## src/rtl/serial_bit_streamer.sv

```systemverilog
// serial_bit_streamer: parallel-in, serial-out feeder for the 1100 sequence detector.
// Words arrive over valid/ready into a one-word holding register and are shifted
// out one bit per enabled clock from a shift register, with no gap between words.
module serial_bit_streamer #(
  parameter int unsigned WIDTH     = 8,
  parameter bit          MSB_FIRST = 1'b1,
  parameter bit          IDLE_BIT  = 1'b0
) (
  input  logic             clk,
  input  logic             rst,
  input  logic [WIDTH-1:0] in_data,
  input  logic             in_valid,
  output logic             in_ready,
  input  logic             en,
  output logic             x,
  output logic             x_valid,
  output logic             word_done,
  output logic             busy
);

  localparam int unsigned CNT_W = (WIDTH > 1) ? $clog2(WIDTH) : 1;
  localparam logic [CNT_W-1:0] LAST_CNT = CNT_W'(WIDTH - 1);

  typedef enum logic {
    IDLE  = 1'b0,
    SHIFT = 1'b1
  } state_t;

  state_t             state_q, state_d;
  logic [WIDTH-1:0]   hold_reg_q, hold_reg_d;
  logic               hold_full_q, hold_full_d;
  logic [WIDTH-1:0]   shift_reg_q, shift_reg_d;
  logic [CNT_W-1:0]   bit_cnt_q, bit_cnt_d;
  logic               x_d, x_valid_d, word_done_d, busy_d, in_ready_d;

  // Bit presented on x for a given shift register content.
  function automatic logic out_bit(input logic [WIDTH-1:0] w);
    return MSB_FIRST ? w[WIDTH-1] : w[0];
  endfunction

  // Move the next bit into the output position.
  function automatic logic [WIDTH-1:0] advance(input logic [WIDTH-1:0] w);
    return MSB_FIRST ? {w[WIDTH-2:0], 1'b0} : {1'b0, w[WIDTH-1:1]};
  endfunction

  // Next-state, datapath and registered-output next values.
  always_comb begin
    state_d     = state_q;
    hold_reg_d  = hold_reg_q;
    hold_full_d = hold_full_q;
    shift_reg_d = shift_reg_q;
    bit_cnt_d   = bit_cnt_q;
    word_done_d = 1'b0;

    unique case (state_q)
      IDLE: begin
        if (hold_full_q) begin
          shift_reg_d = hold_reg_q;
          hold_full_d = 1'b0;
          bit_cnt_d   = '0;
          state_d     = SHIFT;
        end
      end
      SHIFT: begin
        if (en) begin
          if (bit_cnt_q == LAST_CNT) begin
            word_done_d = 1'b1;
            bit_cnt_d   = '0;
            if (hold_full_q) begin
              shift_reg_d = hold_reg_q;
              hold_full_d = 1'b0;
            end else begin
              state_d = IDLE;
            end
          end else begin
            bit_cnt_d   = bit_cnt_q + CNT_W'(1);
            shift_reg_d = advance(shift_reg_q);
          end
        end
      end
      default: state_d = IDLE;
    endcase

    // Accept cannot coincide with a transfer: it needs the holding register empty.
    if (in_valid && !hold_full_q) begin
      hold_reg_d  = in_data;
      hold_full_d = 1'b1;
    end

    x_valid_d  = (state_d == SHIFT);
    x_d        = x_valid_d ? out_bit(shift_reg_d) : IDLE_BIT;
    busy_d     = x_valid_d || hold_full_d;
    in_ready_d = !hold_full_d;
  end

  // State and output registers; asynchronous reset discards all words.
  always_ff @(posedge clk or posedge rst) begin
    if (rst) begin
      state_q     <= IDLE;
      hold_reg_q  <= '0;
      hold_full_q <= 1'b0;
      shift_reg_q <= '0;
      bit_cnt_q   <= '0;
      x           <= IDLE_BIT;
      x_valid     <= 1'b0;
      word_done   <= 1'b0;
      busy        <= 1'b0;
      in_ready    <= 1'b1;
    end else begin
      state_q     <= state_d;
      hold_reg_q  <= hold_reg_d;
      hold_full_q <= hold_full_d;
      shift_reg_q <= shift_reg_d;
      bit_cnt_q   <= bit_cnt_d;
      x           <= x_d;
      x_valid     <= x_valid_d;
      word_done   <= word_done_d;
      busy        <= busy_d;
      in_ready    <= in_ready_d;
    end
  end

endmodule

```

## config.mk

```make
export PLATFORM = ihp-sg13g2
export DESIGN_NAME = serial_bit_streamer
export DESIGN_NICKNAME = d
export VERILOG_FILES = /design/src/rtl/serial_bit_streamer.sv
export SDC_FILE = /design/constraint.sdc
export NUM_CORES = 1
export LEC_CHECK = 0
export BUFFER_PORTS_ARGS = -buffer_cell sg13g2_buf_4
export CELL_PAD_IN_SITES_DETAIL_PLACEMENT = 1
export CELL_PAD_IN_SITES_GLOBAL_PLACEMENT = 1
export CORE_MARGIN = 20
export CORE_UTILIZATION = 45
export CTS_CLUSTER_SIZE = 8
export DETAILED_ROUTE_END_ITERATION = 16
export PLACE_DENSITY_LB_ADDON = 0.1
export SLEW_MARGIN = 5
export SYNTH_ARGS = -nofsm -noshare
export SYNTH_HDL_FRONTEND = slang
export SYNTH_SLANG_ARGS = --single-unit
```

## constraint.sdc

```tcl
create_clock -name clk -period 1 [get_ports clk]
set_input_delay 0.2 -clock clk [delete_from_list [all_inputs] [get_ports clk]]
set_output_delay 0.2 -clock clk [all_outputs]
set_load 0.1 [all_outputs]
```

==> flow_summary.ini <==
[outcome]
status = complete, no violations

[cts]
postCtsHoldBufs = 0
cts-resized-gates = 0
cts_made_buffers = 5
root_buffer = buf_2
cts_buffer_depth = 2
cts.htree.levels = 2
worstSkewPairLatency_ns = 0.20
cts_tree = built
cts_setup_buffers = 0
clock-sinks = 25
clk_pin_slew_worst_paths_ns = 0.08

[sta]
slew_violations = 0
hold_ws_ns = 0.169
slew_headroom_pct = 92.6
final-setup-viol-count = 0
finalClockSkew_ns = 0.00861
rsz0062_at_grt = no
clock.fmax_mhz = 1120
setup_tns_ns = 0
drv_fanout = 0
layout_worst_path_cycle_share_pct = 89.1
worst_pin_slew_ns = 0.187
finalCriticalPeriod_ns = 0.891
final_hold_viol_count = 0

[logic_synthesis]
synth_nets = 106
ys_seq_area_share_pct = 63.6
postSynthAreaPerCell_um2 = 20.5
syn_area_um2 = 1930
synth_cell_type_count = 20
ys_ff_latch = 25
yosys_warnings = 1
synth_cells = 94

[detailed_routing]
metal2_length_mm = 1.55
drt_iter0_markers = 20
post_drt_wl_per_cell_um = 23.8
dr.pass1.iters = 2
highest_layer = Metal4
wl_metal3_mm = 1.42
vias_per_cell = 5.89
drc = 0
wirelength_mm = 2.97
num_vias = 736
wl_metal4_um = 6
drtAntennaViolNets = 0

[cells_and_area]
layout_common_cells = 23 x dfrbpq_1, 17 x buf_4, 15 x nand2_1
multi_input_area_um2 = 613
nNetsFinal = 136
drive_gt1_share_pct = 22.4
seq_area_um2 = 1230
diodes = 0
final_common_cell = dfrbpq_1
area_delta_synth_final_pct = 18.2
fillers = 248

[place]
place.gp.congestion = 0.480
hpwlAfterDp_mm = 2.33
port_buffers = 16

[flow_run]
cap_violations = 0

[setup_path]
critPathTopFamily = simple AND/OR/NAND/NOR gates
critPathKind = reg -> reg
crit_chain = nand4_1, buf_1, a21oi_1, nand2b_1
cp_num_buf_inv = 1
slowest_delay_ns = 0.23
crit_path_top_delay_cell = dfrbpq_2
end_kind = flop
cp-start-kind = flop
cp_data_required_time_ns = 1.08
cp_max_fo = 5
cp_data_arrival_time_ns = 0.97

[floorplan]
io_pins = 17
initial_utilization_pct = 49.2
die_h_um = 105
core.rowCount = 16
core_area_um2 = 3920
die-area_um2 = 11100
dieWidth_um = 105
tap_cells = 0

[hold_path]
min_path_type = in -> reg

[power_and_ir_drop]
powerDensity_nw_per_um2 = 1360
leakage_nw = 105
ir_drop_mv = 13.1

[global_routing]
grt_pass1_wl_mm = 4.83
first_global_vias = 822
grtUsageTotal_pct = 4.13
grt_overflow = 0
antenna_found_initial = 0
grt_max_degree = 9
[state kept, by name, summed over array words and instances, names as in the netlist]
signal / flops
busy: 1
word_done: 1
in_ready: 1
x: 1
bit_cnt_q: 3
hold_full_q: 1
shift_reg_q: 8
hold_reg_q: 8
state_q: 1
[kinds of logic after synthesis]
group / Yosys count / share of synthesized area [%]
and+or+nand+nor: 29 / 12.3
xor gates and xnor gates: 2 / 1.51
DFF: 25 / 63.6
muxes: 10 / 9.42
buffers and inverters: 13 / 4.61
AOI/OAI and AO/OA: 15 / 8.55
[area by class of cell]
type	count	share of cell area, %
clock buffers	5	1.99
clock inverters	3	0.717
inverters	9	2.15
multi-input cells	56	26.9
flip-flops and latches	25	53.9
repair buffers	27	14.3
[cell usage after synthesis]
cell	instances	area share, %
xnor2_1	1	0.75
dfrbpq_1	25	64
a21oi_1	1	0.47
a221oi_1	1	0.75
nand2_1	15	5.7
inv_1	9	2.5
o21ai_1	2	0.94
buf_2	2	0.94
nor2b_1	2	0.94
nor2_1	3	1.1
xor2_1	1	0.75
nand2b_1	3	1.4
nand4_1	2	1.1
a22oi_1	10	5.6
nand3_1	3	1.4
a21oi_2	1	0.75
mux2_1	10	9.4
and3_1	1	0.66
buf_4	1	0.75
buf_1	1	0.38
[metrics by stage]
stage                     util (%)  instances  power (mW)  instance area [um^2]  setup slack (ns)
after global routing          58.1        125        3.25                  2280            0.0128
after CTS                     58.0        125        3.12                  2270            0.0349
after floorplan                  -         94        2.58                  1930            0.0385
final                         58.1        125        3.10                  2280             0.109
after detailed placement      56.4        117        2.82                  2210            0.0662
after global placement        56.4        117        2.78                  2210             0.101
[per-layer routing]
layer   global-route usage, %  vias to the layer above
Metal3                   6.84                        2
Metal2                   10.1                      334
Metal5                      0                        -
Metal4                      0                        0
Metal1                      -                      400
[worst paths after layout]
path,slack (ns),startpoint,end,cells after the start
worst max-delay path,0.11,bit_cnt_q[1],busy,4
worst min-delay path,0.17,in_valid,busy,2
worst max register to register,0.11,bit_cnt_q[1],busy,4
worst min register to register,0.29,hold_reg_q[5],shift_reg_q[5],2
max in group asynchronous,0.45,rst,bit_cnt_q[2],3
min in group asynchronous,0.33,rst,bit_cnt_q[1],2
[report_power, final]
part	switching (mW)	internal (mW)
combinational	0.392	0.329
clock	0.203	0.110
sequential	0.167	1.90
(Power assumes the default switching activity.)
